<file path="src/rtl/v_lsu_bank_ctrl.sv">
// Vector LSU bank controller: one unit-stride or word-strided request at a time over four memory banks.
// Group/element n issues in cycle n+1 and its load data reaches the VRF a cycle later; issue never stalls, req_ready only in IDLE.
module v_lsu_bank_ctrl #(
    parameter int ADDR_BITS = 14,
    parameter int DATA_W    = 32,
    parameter int MAX_VL    = 32
) (
    input  logic                          core_clk,
    input  logic                          nrst,
    input  logic                          req_valid,
    output logic                          req_ready,
    input  logic                          req_store,
    input  logic                          req_strided,
    input  logic [ADDR_BITS-1:0]          req_base,
    input  logic [ADDR_BITS-1:0]          req_stride,
    input  logic [$clog2(MAX_VL+1)-1:0]   req_vl,
    output logic                          busy,
    output logic                          done,
    output logic [3:0]                    dm_write_0,
    output logic [3:0]                    dm_write_1,
    output logic [3:0]                    dm_write_2,
    output logic [3:0]                    dm_write_3,
    output logic [ADDR_BITS-1:0]          data_addr0,
    output logic [ADDR_BITS-1:0]          data_addr1,
    output logic [ADDR_BITS-1:0]          data_addr2,
    output logic [ADDR_BITS-1:0]          data_addr3,
    output logic [DATA_W-1:0]             data_in_0,
    output logic [DATA_W-1:0]             data_in_1,
    output logic [DATA_W-1:0]             data_in_2,
    output logic [DATA_W-1:0]             data_in_3,
    input  logic [DATA_W-1:0]             data_out_0,
    input  logic [DATA_W-1:0]             data_out_1,
    input  logic [DATA_W-1:0]             data_out_2,
    input  logic [DATA_W-1:0]             data_out_3,
    output logic [$clog2(MAX_VL/4)-1:0]   st_grp,
    input  logic [4*DATA_W-1:0]           st_data,
    output logic                          vrf_we,
    output logic [$clog2(MAX_VL/4)-1:0]   vrf_grp,
    output logic [3:0]                    vrf_wmask,
    output logic [4*DATA_W-1:0]           vrf_wdata
);

    localparam int AW  = ADDR_BITS - 1;
    localparam int VLW = $clog2(MAX_VL + 1);
    localparam int GW  = $clog2(MAX_VL / 4);
    localparam int CW  = VLW + 1;

    typedef enum logic [1:0] {S_IDLE, S_ISSUE, S_DRAIN, S_DONE} state_t;

    function automatic logic [DATA_W-1:0] bswap(input logic [DATA_W-1:0] w);
        logic [DATA_W-1:0] r;
        r = '0;
        for (int i = 0; i < DATA_W / 8; i++) r[8*i +: 8] = w[DATA_W-8-8*i +: 8];
        return r;
    endfunction

    state_t              state;
    logic                r_store;
    logic                r_strided;
    logic [AW-1:0]       r_stride;
    logic [AW-1:0]       cur;
    logic [VLW-1:0]      r_vl;
    logic [VLW-1:0]      k0;
    logic                rd_vld;
    logic [GW-1:0]       rd_grp;
    logic [3:0]          rd_mask;
    logic [1:0]          rd_sel [4];

    logic                issuing;
    logic                last;
    logic [GW-1:0]       grp;
    logic [3:0]          lane_mask;
    logic [1:0]          lane_sel [4];
    logic [AW-1:0]       lane_addr [4];
    logic [ADDR_BITS-1:0] bank_addr [4];
    logic [3:0]          bank_we [4];
    logic [DATA_W-1:0]   bank_din [4];
    logic [DATA_W-1:0]   bank_dout [4];
    logic                unused_region;

    // The protocol-region bit is never generated, so the request MSBs are dropped.
    assign unused_region = req_base[ADDR_BITS-1] ^ req_stride[ADDR_BITS-1];

    assign bank_dout[0] = data_out_0;
    assign bank_dout[1] = data_out_1;
    assign bank_dout[2] = data_out_2;
    assign bank_dout[3] = data_out_3;

    assign last = r_strided ? (CW'(k0) + CW'(1) >= CW'(r_vl))
                            : (CW'(k0) + CW'(4) >= CW'(r_vl));

    always_comb begin
        issuing   = nrst && (state == S_ISSUE);
        grp       = k0[GW+1:2];
        lane_mask = '0;
        for (int j = 0; j < 4; j++) begin
            lane_sel[j]  = 2'd0;
            lane_addr[j] = cur + AW'(j);
            bank_addr[j] = '0;
            bank_we[j]   = '0;
            bank_din[j]  = '0;
        end
        if (issuing) begin
            if (r_strided) begin
                lane_mask[k0[1:0]]    = 1'b1;
                lane_sel[k0[1:0]]     = cur[1:0];
                bank_addr[cur[1:0]]   = {1'b0, cur};
                if (r_store) begin
                    bank_we[cur[1:0]]  = 4'hF;
                    bank_din[cur[1:0]] = st_data[DATA_W*int'(k0[1:0]) +: DATA_W];
                end
            end else begin
                // Lane j of the group lands on bank (base+j) mod 4; every bank carries its row.
                for (int j = 0; j < 4; j++) begin
                    lane_mask[j]                   = (CW'(k0) + CW'(j)) < CW'(r_vl);
                    lane_sel[j]                    = lane_addr[j][1:0];
                    bank_addr[lane_addr[j][1:0]]   = {1'b0, lane_addr[j]};
                    if (r_store && lane_mask[j]) begin
                        bank_we[lane_addr[j][1:0]]  = 4'hF;
                        bank_din[lane_addr[j][1:0]] = st_data[DATA_W*j +: DATA_W];
                    end
                end
            end
        end
    end

    always_ff @(posedge core_clk) begin
        if (!nrst) begin
            state     <= S_IDLE;
            r_store   <= 1'b0;
            r_strided <= 1'b0;
            r_stride  <= '0;
            r_vl      <= '0;
            cur       <= '0;
            k0        <= '0;
            rd_vld    <= 1'b0;
            rd_grp    <= '0;
            rd_mask   <= '0;
            rd_sel    <= '{default: 2'd0};
        end else begin
            rd_vld  <= issuing && !r_store;
            rd_grp  <= grp;
            rd_mask <= lane_mask;
            rd_sel  <= lane_sel;
            case (state)
                S_IDLE: begin
                    if (req_valid) begin
                        r_store   <= req_store;
                        r_strided <= req_strided;
                        r_stride  <= req_stride[AW-1:0];
                        r_vl      <= req_vl;
                        cur       <= req_base[AW-1:0];
                        k0        <= '0;
                        state     <= (req_vl == '0) ? S_DONE : S_ISSUE;
                    end
                end
                S_ISSUE: begin
                    cur <= cur + (r_strided ? r_stride : AW'(4));
                    k0  <= k0 + (r_strided ? VLW'(1) : VLW'(4));
                    if (last) state <= r_store ? S_DONE : S_DRAIN;
                end
                S_DRAIN: state <= S_DONE;
                default: state <= S_IDLE;
            endcase
        end
    end

    assign req_ready = (state == S_IDLE);
    assign busy      = (state != S_IDLE);
    assign done      = (state == S_DONE);

    assign dm_write_0 = bank_we[0];
    assign dm_write_1 = bank_we[1];
    assign dm_write_2 = bank_we[2];
    assign dm_write_3 = bank_we[3];
    assign data_addr0 = bank_addr[0];
    assign data_addr1 = bank_addr[1];
    assign data_addr2 = bank_addr[2];
    assign data_addr3 = bank_addr[3];
    assign data_in_0  = bank_din[0];
    assign data_in_1  = bank_din[1];
    assign data_in_2  = bank_din[2];
    assign data_in_3  = bank_din[3];

    assign st_grp    = (issuing && r_store) ? grp : '0;
    assign vrf_we    = nrst && rd_vld;
    assign vrf_grp   = vrf_we ? rd_grp : '0;
    assign vrf_wmask = vrf_we ? rd_mask : '0;

    // Banks return little-endian words; the VRF holds them big-endian.
    always_comb begin
        vrf_wdata = '0;
        for (int j = 0; j < 4; j++) begin
            if (vrf_we && rd_mask[j]) vrf_wdata[DATA_W*j +: DATA_W] = bswap(bank_dout[rd_sel[j]]);
        end
    end

endmodule

</file>
<file path="config.mk">
export PLATFORM = asap7
export DESIGN_NAME = v_lsu_bank_ctrl
export DESIGN_NICKNAME = d
export VERILOG_FILES = /design/src/rtl/v_lsu_bank_ctrl.sv
export SDC_FILE = /design/constraint.sdc
export NUM_CORES = 1
export LEC_CHECK = 0
export BUFFER_PORTS_ARGS = -buffer_cell BUFx2_ASAP7_75t_R
export CAP_MARGIN = 20
export CORE_MARGIN = 3
export CORE_UTILIZATION = 43
export CORNER = BC
export CTS_CLUSTER_SIZE = 20
export DETAILED_ROUTE_END_ITERATION = 12
export PLACE_DENSITY = 0.74
export SETUP_SLACK_MARGIN = 5.0
export SLEW_MARGIN = 20
export SYNTH_ARGS = -nofsm -noshare
export SYNTH_HDL_FRONTEND = slang
export SYNTH_SLANG_ARGS = --single-unit
</file>
<file path="constraint.sdc">
# times in ps, capacitances in fF
create_clock -name core_clk -period 595 [get_ports core_clk]
set_clock_uncertainty 10 [all_clocks]
set_input_delay 0 -clock core_clk [delete_from_list [all_inputs] [get_ports core_clk]]
set_output_delay 0 -clock core_clk [all_outputs]
set_load 3 [all_outputs]
</file>
## Word-level counts from Yosys, hierarchy flattened

Index checks and enable logic that the tools add are counted.

- Logic and storage cells: 189
- Flip-flop bits (word level): 58

- Add/subtract/negate cells: 9
- Bitwise logic cells: 16
- Shifts and indexed selects: 1
- Reductions and logical operators: 27
- Eq/ne operators: 5
- Order comparisons: 22
- Muxes and demuxes: 95

Operators with widths:

| operator | count |
|---|---|
| $mux W128 | 13 |
| $mux W32 | 16 |
| $bwmux W128 | 3 |
| $and A128 B128 Y128 | 2 |
| $bmux W32 S2 | 4 |
| $demux W32 S2 | 4 |
| $mux W16 | 13 |
| $bwmux W56 | 3 |
| $shiftx A128 B8 Y32 | 1 |
| $demux W14 S2 | 4 |
| $mux W56 | 2 |
| $and A55 B56 Y56 | 1 |
| $mux W14 | 4 |
| $or A16 B16 Y16 | 3 |
| $demux W4 S2 | 4 |
| $ge A3 B3 Y1 const B | 9 |
| $not A2 Y3 | 9 |
| $add A13 B2 Y13 const B | 2 |
| $mux W13 | 2 |
| $pmux W13 S2 | 1 |
| $mux W4 | 6 |
| $lt A7 B6 Y1 | 3 |
| $logic_and A1 B1 Y1 | 18 |
| $lt A3 B1 Y1 const B | 5 |
| other kinds (28) | 43 |

## Depth between registers and ports, before layout

Gate-level depths: netlist (run 1).

- Depth after elaboration: 21
- Mapped depth: 24
- Gate-level depth less buffers: 20

## Least setup slack after synthesis (run 1)

Ideal clock, no wire load.

- Kind: register -> register
- Start point: register r_strided
- End point: register cur[12]
- Setup time: 10.1 ps
- Setup slack: 77.8 ps
- Data required time: 574.9 ps
- Path buffers: 4
- Cell stages (with the launch flop): 25
- Arrival: 497.1 ps
- Cell sequence: DFFHQNx1 -> BUFx2 -> BUFx2 -> BUFx2 -> BUFx2 -> OR2x2 -> FAx1 -> FAx1 -> INVx1 -> MAJx2 -> MAJx2 -> NOR2x1 -> OA22x2 -> AO221x1 -> OA21x2 -> OAI21x1 -> FAx1 -> INVx1 -> NOR2x1 -> OA21x2 -> OA22x2 -> XNOR2x2 -> OR3x1 -> OA21x2 -> OA211x2

- Word-level cells in the longest chain between the ends: 3

Ends and longest elaborated chain:

| element | RTL line | text |
|---|---|---|
| from (decl) | 59 | `logic r_strided;` |
| from (signal assigned) | 149 | `r_strided <= req_strided;` |
| $mux W13 | 158 | `cur <= cur + (r_strided ? r_stride : AW'(4));` |
| $add A13 B13 Y13 | 158 |  |
| $pmux W13 S2 | 145 | `case (state)` |
| to (signal assigned) | 152 | `cur <= req_base[AW-1:0];` |
| to (signal assigned) | 158 |  |
| to (decl) | 61 | `logic [AW-1:0] cur;` |

Every way passes these cells.
A chain may end at the register's enable or synchronous reset.

## Final worst setup path (run 1)

Same ends and word-level chain as after synthesis.

==> results.py, run 1 <==
metrics = {
    "status": {
        "status": "finished with violations",
        "violations": "hold timing",
    },
    "placed_design": {
        "dp_hpwl_um": 7732,
        "port_buffers": 626,
        "gp_congestion": 0.6454,
        "pre_cts_ws_ps": 114.7,
    },
    "drt": {
        "vias": 26630,
        "wl_m3_um": 4349,
        "first_iter_violations": 988,
        "wl_m4_um": 2336,
        "wirelength_m2_um": 2763,
        "viasPerCell": 9.538,
        "antenna_left": 0,
        "drc": 0,
        "routedWlPerCell_um": 3.776,
        "totalWireLength_um": 10540,
        "firstDrtPassIters": 5,
    },
    "clocking": {
        "root_buffer": "BUFx8",
        "cts_sinks": 58,
        "clock_latency_ps": 41,
        "cts_buffers": 9,
        "postCtsSetupRepairBufs": 0,
        "cts_resized": 0,
        "clockBufferDepth": 2,
        "path_clk_slew_ps": 12,
        "cts_tree": "done",
        "htreeDepth": 3,
    },
    "floorplanning": {
        "start_util_pct": 44.05,
        "coreArea_sq_um": 511.9,
        "fp.dieH_um": 28.90,
        "die_w_um": 28.90,
        "placementRows": 83,
        "io_pins": 637,
        "die_area_sq_um": 835.2,
    },
    "timing": {
        "timing.hold.ws_ps": -0.1118,
        "fmax_ghz": 2.085,
        "finalHoldViolations": 1,
        "layout_setup_ws_ps": 115.4,
        "slew-limit-headroom_pct": 8.628,
        "period_share_pct": 80.60,
        "slew_violations": 0,
        "finalSetupViolations": 0,
        "setup-tns-final_ps": 0,
        "rsz0062_at_grt": "no",
        "period_needed_ps": 479.6,
        "worstMarginPinSlew_ps": 292.4,
    },
    "worst_setup_path": {
        "worstSetupStartpointType": "flop",
        "critPathArrivalTime_ps": 508,
        "crit_fanout": 22,
        "end_kind": "flop",
        "critical_path_required_ps": 624,
        "path_class": "reg2reg",
    },
    "final_layout": {
        "areaGrowthSynthToFinish_pct": 18.58,
        "multiInputGateArea_sq_um": 178.4,
        "fin_util_pct": 52.23,
        "regArea_sq_um": 17.00,
        "final_nets": 2922,
        "layout_commonest_cell": "BUFx2",
        "drive_above_1_share_pct": 64.93,
        "diodes": 0,
        "final_cell_mix": "713 x BUFx2, 318 x OA211x2, 250 x AO222x2",
        "fill_cells": 2731,
    },
    "logic_synthesis": {
        "synthArstFlopShare_pct": 0,
        "ys_types": 42,
        "synthCells": 2141,
        "synth-seq-cells": 58,
        "synthFlopType": "DFFHQNx1",
        "synthesis.area_sq_um": 225.5,
        "yosys_warnings": 1,
        "synth_area_per_cell_sq_um": 0.1053,
        "synth_seq_area_share_pct": 7.501,
    },
    "pwr": {
        "powerDensity_nw_per_um2": 6217,
        "max-vdd-ir-drop_mv": 3.122,
        "power_leakage_nw": 193.7,
        "fin_total_pwr_mw": 1.662,
    },
    "global_route": {
        "grt_pass1_wl_um": 14480,
        "grt_overflow": 0,
        "grt_max_degree": 106,
        "grt_usage_pct": 13.89,
        "grt_pass1_vias": 22560,
    },
    "hold_path": {
        "min_path_type": "in2reg",
    },
    "job": {
        "drv_cap": 0,
    },
}
-- layer usage --
layer | global-route usage (%) | part of all wire, % | up-vias
M6 | 0.1306 | 0.18 | 12
M7 | 0.4617 | 0.38 | -
M3 | 24.88 | 41 | 3565
M5 | 7.128 | 9.8 | 31
M2 | 26.73 | 26 | 13270
M4 | 9.706 | 22 | 654
M1 | - | - | 9096
-- cell usage after synthesis (19+ instances only) --
| cell | count | area [sq um] |
|---|---|---|
| OA211x2 | 318 | 37.09 |
| AO222x2 | 250 | 43.74 |
| AO21x1 | 248 | 21.70 |
| BUFx2 | 246 | 17.93 |
| AND2x2 | 233 | 20.38 |
| INVx1 | 211 | 9.229 |
| NAND2x1 | 176 | 15.40 |
| AND3x1 | 61 | 5.336 |
| DFFHQNx1 | 58 | 16.91 |
| NOR2x1 | 55 | 4.811 |
| OA21x2 | 53 | 5.409 |
| OR2x2 | 50 | 4.374 |
| OR3x1 | 29 | 2.537 |
| XNOR2x2 | 19 | 3.047 |
-- power by group --
group          internal, mW  leakage, nW  switching, mW
combinational         0.557          181          0.575
clock                 0.161         3.42         0.0709
sequential            0.209         9.67         0.0886
total                 0.928          194          0.735
-- critical path: stages (launching register included) --
cell	delay, ps
DFFHQNx2	62
BUFx3	39
INVx1	18
NAND2x1	10
FAx1	17
INVx1	18
MAJx2	25
MAJx2	22
NOR2x1	14
OA22x2	21
AO221x1	18
OA21x2	17
OAI21x1	10
FAx1	26
INVx1	22
NOR2x1	11
OA21x2	17
OA22x2	17
XNOR2x2	25
OR3x1	21
OA21x2	13
OA211x2	22
-- worst paths after layout --
kind	start	to	slack (ps)	cells after the start
min	req_vl[1]	state[1]	-0.1	5
max	r_strided	cur[12]	115	21
min reg2reg	r_store	rd_vld	47	1
max reg2reg	r_strided	cur[12]	115	21
-- what timing repair did --
action,in CTS,in global routing
hold buffers,87,0
setup endpoints to repair,0,0
hold endpoints to repair,35,0
-- sequential cells by signal, summed over array words and instances (netlist names) --
signal     count
state          2
k0             6
rd_vld         1
cur           13
r_strided      1
rd_sel         8
r_store        1
rd_mask        4
rd_grp         3
r_vl           6
r_stride      13
-- kinds of logic (layout without fill, tap and decap cells) --
family	count (synthesis)	after routing	synth area share [%]
compound gates	933	933	51.75
simple gates	631	631	24.82
buf+inv	483	961	13.38
flops	58	58	7.501
xor+xnor	23	23	1.642
fa+ha+maj	12	12	0.8923
other cells	1	8	0.01940
-- layout make-up --
cell class	count	share of cell area, %
Clock inverter	3	0.1854
Tap cell	166	1.810
Timing Repair Buffer	731	20.05
Tie cell	8	0.1309
Multi-Input combinational cell	1599	66.70
Inverter	214	3.517
Clock buffer	13	1.243
Sequential cell	58	6.358
-- through the flow --
step / cells / hold WS [ps] / cell area [sq um]
final: 2792 / -0.1118 / 267.4
after floorplan: 2148 / -7.310 / 225.8
after global routing: 2792 / 0.04619 / 267.4
after CTS: 2792 / 0.1225 / 267.4
after detailed placement: 2689 / 12.61 / 257.2
after global placement: 2689 / 12.51 / 257.2
Power figures use the tool's default switching activity.
==> run 2, diff against run 1 <==
--- a/config.mk
+++ b/config.mk
@@ -12,7 +12,7 @@
 export CORNER = BC
 export CTS_CLUSTER_SIZE = 20
 export DETAILED_ROUTE_END_ITERATION = 12
-export PLACE_DENSITY = 0.74
+export PLACE_DENSITY = 0.77
 export SETUP_SLACK_MARGIN = 5.0
 export SLEW_MARGIN = 20
 export SYNTH_ARGS = -nofsm -noshare
==> constraint.sdc (replaced) <==
# times in ps, capacitances in fF
create_clock -name core_clk -period 390 [get_ports core_clk]
set_clock_uncertainty 10 [all_clocks]
set_input_delay 0 -clock core_clk [delete_from_list [all_inputs] [get_ports core_clk]]
set_output_delay 0 -clock core_clk [all_outputs]
set_load 3 [all_outputs]
==> run 2 against run 1 <==
  * The run ends with setup timing unresolved
  * Cell area up 1.8%
  * Power grew 50%
  * Maximum frequency grew 12%
  * Hold slack better by 0.18 ps
  * Flip-flop and latch count stayed put
  * Sequential share of layout area is 0.094 points lower
  * Critical path depth down 1
  * Critical path type unchanged
==> results.py, run 2 (synthesized netlist as in run 1, its figures left out) <==
metrics = {
    "status": {
        "status": "finished with violations",
        "violations": "setup timing",
    },
    "clocking": {
        "clock_latency_ps": 40,
        "root_buffer": "BUFx8",
        "htreeDepth": 3,
        "cts_tree": "done",
        "cts_buffers": 9,
        "cts_sinks": 58,
        "path_clk_slew_ps": 11,
        "clockBufferDepth": 2,
    },
    "worst_setup_path": {
        "crit_slowest_cell": "DFFHQNx2",
        "path_class": "reg2reg",
        "reg2reg_slack_ps": -36,
        "end_kind": "flop",
        "rr_worst_depth": 20,
        "crit_fanout": 3,
        "critical_path_required_ps": 417,
        "path_cells": "OR3x1 > FAx1 > FAx1 > INVx1 > MAJx2 > MAJx2 > NOR2x2 > OA22x2 > AO221x1 > OA21x2 > OAI21x1 > FAx1 > INVx1 > NOR2x1 > OA21x2 > OA22x2 > XNOR2x2 > OR3x1 > OA21x2 > OA211x2",
        "cpPeakStageDelay_ps": 44,
        "worstSetupStartpointType": "flop",
        "critPathArrivalTime_ps": 454,
    },
    "pwr": {
        "power_frac_comb_pct": 73.7,
        "powerDensity_nw_per_um2": 9173,
        "p_int_mw": 1.360,
        "max-vdd-ir-drop_mv": 4.758,
        "fin_total_pwr_mw": 2.496,
        "seqPwrFrac_pct": 16.4,
        "p_sw_mw": 1.136,
        "p_clk_share_pct": 9.9,
        "swShare_pct": 45.53,
        "power_leakage_nw": 200.6,
    },
    "timing": {
        "slew-limit-headroom_pct": 22.26,
        "slew_violations": 0,
        "fmax_ghz": 2.346,
        "layout_setup_ws_ps": -36.31,
        "period_needed_ps": 426.3,
        "period_share_pct": 109.3,
        "worstMarginPinSlew_ps": 248.8,
        "finalHoldViolations": 0,
        "finalSetupViolations": 13,
        "rsz0062_at_grt": "yes",
    },
    "final_layout": {
        "final_cell_mix": "714 x BUFx2, 318 x OA211x2, 250 x AO222x2",
        "final_nets": 2976,
        "drive_above_1_share_pct": 65.86,
        "stdcell_count": 2846,
        "areaGrowthSynthToFinish_pct": 20.68,
        "largestRegisters": "cur (13), r_stride (13), rd_sel (8)",
        "diodes": 0,
        "layout_commonest_cell": "BUFx2",
    },
    "drt": {
        "antenna_left": 0,
        "first_iter_violations": 1012,
        "firstDrtPassIters": 4,
        "viasPerCell": 9.510,
        "wl_m4_um": 2409,
        "wl_m3_um": 4434,
        "totalWireLength_um": 10640,
        "routedWlPerCell_um": 3.739,
        "vias": 27070,
        "drc": 0,
        "wirelength_m2_um": 2688,
    },
    "floorplanning": {
        "io_pins": 637,
        "die_area_sq_um": 835.2,
        "die_w_um": 28.90,
        "fp.dieH_um": 28.90,
        "placementRows": 83,
        "coreArea_sq_um": 511.9,
        "start_util_pct": 44.05,
    },
    "global_route": {
        "grt_max_degree": 97,
        "grt_pass1_wl_um": 14540,
        "grt_usage_pct": 13.93,
        "grt_pass1_vias": 22710,
        "grt_overflow": 0,
    },
    "placed_design": {
        "gp_congestion": 0.6302,
        "dp_cells": 2723,
        "port_buffers": 626,
        "dp_hpwl_um": 7718,
    },
    "job": {
        "drv_cap": 0,
    },
    "hold_path": {
        "min_path_type": "in2reg",
        "holdPathStages": 5,
    },
}
run 2: cell count changes in the layout (fill, tap and decap cells not counted), sizes merged:
| cell | change |
|---|---|
| BUF | +51 |
| INV | +1 |
| AND2 | +3 |
| CKINVDC | -1 |
run 2: path summary, 6_finish.rpt:
check	from	endpoint
worst max-delay path	r_strided	cur[12]
worst min-delay path	req_vl[0]	state[1]
worst min register to register	r_store	rd_vld
worst max register to register	r_strided	cur[12]
run 2: through the flow:
step           instance area (sq um)  TNS (ps)  util, %  hold WS, ps  setup WS [ps]
2_1_floorplan                  226.6    -156.7        -       -7.310         -69.07
3_3_place_gp                   260.6    -68.81    50.91        12.53         -37.52
3_5_place_dp                   260.6    -76.35    50.91        12.74         -41.01
4_1_cts                        270.3    -52.54    52.80       0.1518         -28.33
5_1_grt                        272.1    -87.58    53.16       0.1193         -44.24
6_report                       272.1    -95.94    53.16      0.07236         -36.31
run 2: layer usage:
layer  up-vias  track usage (%)  share of wire [%]
M1        9207                -                  -
M2       13400            26.73                 25
M3        3674            25.55                 42
M4         747            9.365                 23
M5          38            7.019                 10
M6           4          0.06529               0.24
M7           -           0.1673               0.13
run 2: layout make-up:
type	instances	area [sq um]
clock inverter	3	0.2187
tap	166	4.841
multi-input combinational	1602	179.5
timing repair buffer	782	58.47
fill	2605	239.8
clock buffer	13	2.274
sequential	58	17.04
inverter	214	9.404
tie	8	0.3499
run 2: power by group through the flow:
stage               clock network [mW]  registers, mW  logic (mW)
floorplan                            0          0.367        1.51
global placement                     0          0.415        1.71
detailed placement                   0          0.416        1.73
CTS                              0.247          0.410        1.78
global route                     0.255          0.414        1.88
finish                           0.246          0.410        1.84
run 2: repair_timing:
action / CTS / global route
setup buffers: 1 / 12
resized for setup: 10 / 13
hold endpoints to repair: 35 / 0
setup endpoints to repair: 142 / 89
hold buffers: 91 / 0
gates cloned: 0 / 3
pin swaps: 5 / 6
run 2: critical path: cells and delay by family, from the launching register on:
kind,cells,cell delay (ps)
fa+ha+maj,5,105
buf+inv,2,37
flops,1,44
xor+xnor,1,19
compound gates,8,139
simple gates,4,68
==> run 3, diff against run 2 <==
--- a/config.mk
+++ b/config.mk
@@ -13,7 +13,7 @@
 export CTS_CLUSTER_SIZE = 20
 export DETAILED_ROUTE_END_ITERATION = 12
 export PLACE_DENSITY = 0.77
-export SETUP_SLACK_MARGIN = 5.0
+export SETUP_SLACK_MARGIN = 10.0
 export SLEW_MARGIN = 20
 export SYNTH_ARGS = -nofsm -noshare
 export SYNTH_HDL_FRONTEND = slang
==> run 3 against run 2 <==
  * The flow still finishes with violations (setup timing)
  * Combinational power is essentially flat
  * Routed wire length rose by 0.30%
  * Flip-flop and latch count did not move
  * Clock-buffer cell count stayed put
  * Non-clock buffer count rose by 3
  * First-iteration DRC count increased by 0.59%
  * Die area stayed put
  * Highest routed layer unchanged
==> results.py, run 3 (synthesized netlist as in run 1, its figures left out) <==
metrics = {
    "status": {
        "status": "finished with violations",
        "violations": "setup timing",
    },
    "global_route": {
        "grt_pass1_vias": 22750,
        "grt_pass1_wl_um": 14590,
        "grt_max_degree": 97,
        "grt_overflow": 0,
        "grt_usage_pct": 13.98,
    },
    "worst_setup_path": {
        "path_class": "reg2reg",
        "crit_fanout": 3,
        "end_kind": "flop",
        "worstSetupStartpointType": "flop",
        "critPathArrivalTime_ps": 451,
        "critical_path_required_ps": 418,
    },
    "pwr": {
        "fin_total_pwr_mw": 2.511,
        "max-vdd-ir-drop_mv": 4.707,
        "powerDensity_nw_per_um2": 9203,
        "power_leakage_nw": 201.5,
    },
    "timing": {
        "rsz0062_at_grt": "yes",
        "period_share_pct": 108.6,
        "period_needed_ps": 423.6,
        "timing.hold.ws_ps": 0.7849,
        "finalSetupViolations": 2,
        "layout_setup_ws_ps": -33.57,
        "slew_violations": 0,
        "fmax_ghz": 2.361,
        "worstMarginPinSlew_ps": 245.0,
        "finalHoldViolations": 0,
        "slew-limit-headroom_pct": 23.44,
    },
    "floorplanning": {
        "io_pins": 637,
        "start_util_pct": 44.05,
        "placementRows": 83,
        "fp.dieH_um": 28.90,
        "coreArea_sq_um": 511.9,
        "die_area_sq_um": 835.2,
        "die_w_um": 28.90,
    },
    "drt": {
        "first_iter_violations": 1018,
        "wl_m4_um": 2466,
        "firstDrtPassIters": 5,
        "vias": 27030,
        "wirelength_m2_um": 2661,
        "drc": 0,
        "viasPerCell": 9.484,
        "wl_m3_um": 4458,
        "routedWlPerCell_um": 3.745,
        "totalWireLength_um": 10670,
        "antenna_left": 0,
    },
    "final_layout": {
        "largestRegisters": "cur (13), r_stride (13), rd_sel (8)",
        "regArea_sq_um": 17.04,
        "layout_commonest_cell": "BUFx2",
        "drive_above_1_share_pct": 65.87,
        "final_cell_mix": "718 x BUFx2, 318 x OA211x2, 250 x AO222x2",
        "areaGrowthSynthToFinish_pct": 21.01,
        "multiInputGateArea_sq_um": 179.9,
        "stdcell_count": 2850,
        "fin_util_pct": 53.30,
        "diodes": 0,
        "finalInstanceArea_sq_um": 272.9,
        "fill_cells": 2596,
        "final_nets": 2980,
    },
    "clocking": {
        "clock_latency_ps": 40,
        "cts_tree": "done",
        "cts_sinks": 58,
        "root_buffer": "BUFx8",
        "path_clk_slew_ps": 11,
        "clockBufferDepth": 2,
        "cts_buffers": 9,
        "htreeDepth": 3,
    },
    "placed_design": {
        "port_buffers": 626,
        "dp_cells": 2723,
        "dp_hpwl_um": 7718,
        "gp_congestion": 0.6302,
        "place_area_sq_um": 260.6,
    },
    "job": {
        "drv_cap": 0,
    },
    "hold_path": {
        "min_path_type": "in2reg",
    },
}
[run 3: cell types whose count changed in the layout (fill, tap and decap cells not counted), sizes merged]
cell	previous run	this run
BUF	795	798
AND2	240	241
[run 3: final timing paths]
kind	start	to	slack, ps	cells after the start
worst max-delay path	r_strided	cur[12]	-34	20
worst min-delay path	req_vl[0]	state[1]	0.8	5
worst max register to register	r_strided	cur[12]	-34	20
worst min register to register	r_store	rd_vld	47	1
[run 3: final cells by class]
type,instances,share of cell area [%]
multi-input combinational,1603,65.95
tap,166,1.774
clock buffer,13,0.8336
sequential,58,6.247
clock inverter,3,0.08015
tie,8,0.1282
inverter,214,3.447
timing repair buffer,785,21.55
[run 3: layer usage]
layer / vias to the layer above / share of wire [%] / track usage [%]
M7: - / 0.14 / 0.1673
M6: 6 / 0.13 / 0.06529
M5: 36 / 9.9 / 7.123
M4: 721 / 23 / 9.499
M3: 3787 / 42 / 25.65
M2: 13260 / 25 / 26.67
M1: 9215 / - / -
[run 3: metrics by stage]
step	worst slack, ps	TNS (ps)
6_report	-33.57	-62.66
5_1_grt	-44.24	-87.59
4_1_cts	-28.33	-52.54
3_5_place_dp	-41.01	-76.35
3_3_place_gp	-37.52	-68.81
2_1_floorplan	-69.07	-156.7
[run 3: worst max-delay path, stage by stage (launching register included)]
cell	delay, ps
DFFHQNx2	44
OR3x1	28
FAx1	23
FAx1	19
INVx1	15
MAJx2	19
MAJx2	20
NOR2x2	10
OA22x2	22
AO221x1	21
OA21x2	14
OAI21x1	12
FAx1	24
INVx1	22
NOR2x1	10
OA21x2	18
OA22x2	17
XNOR2x2	19
OR3x1	19
OA21x2	13
OA211x2	21
[run 3: power breakdown]
part / total (mW) / switching, mW / internal, mW
clock: 0.246 / 0.0919 / 0.154
combinational: 1.86 / 0.961 / 0.894
sequential: 0.410 / 0.0896 / 0.320
[run 3: repair_timing]
item,in CTS,in global routing
setup buffers,7,9
cloned,1,3
gates resized for setup,11,14
hold endpoints to repair,35,0
setup endpoints to repair,145,137
pin swaps,5,5
hold buffers,91,0
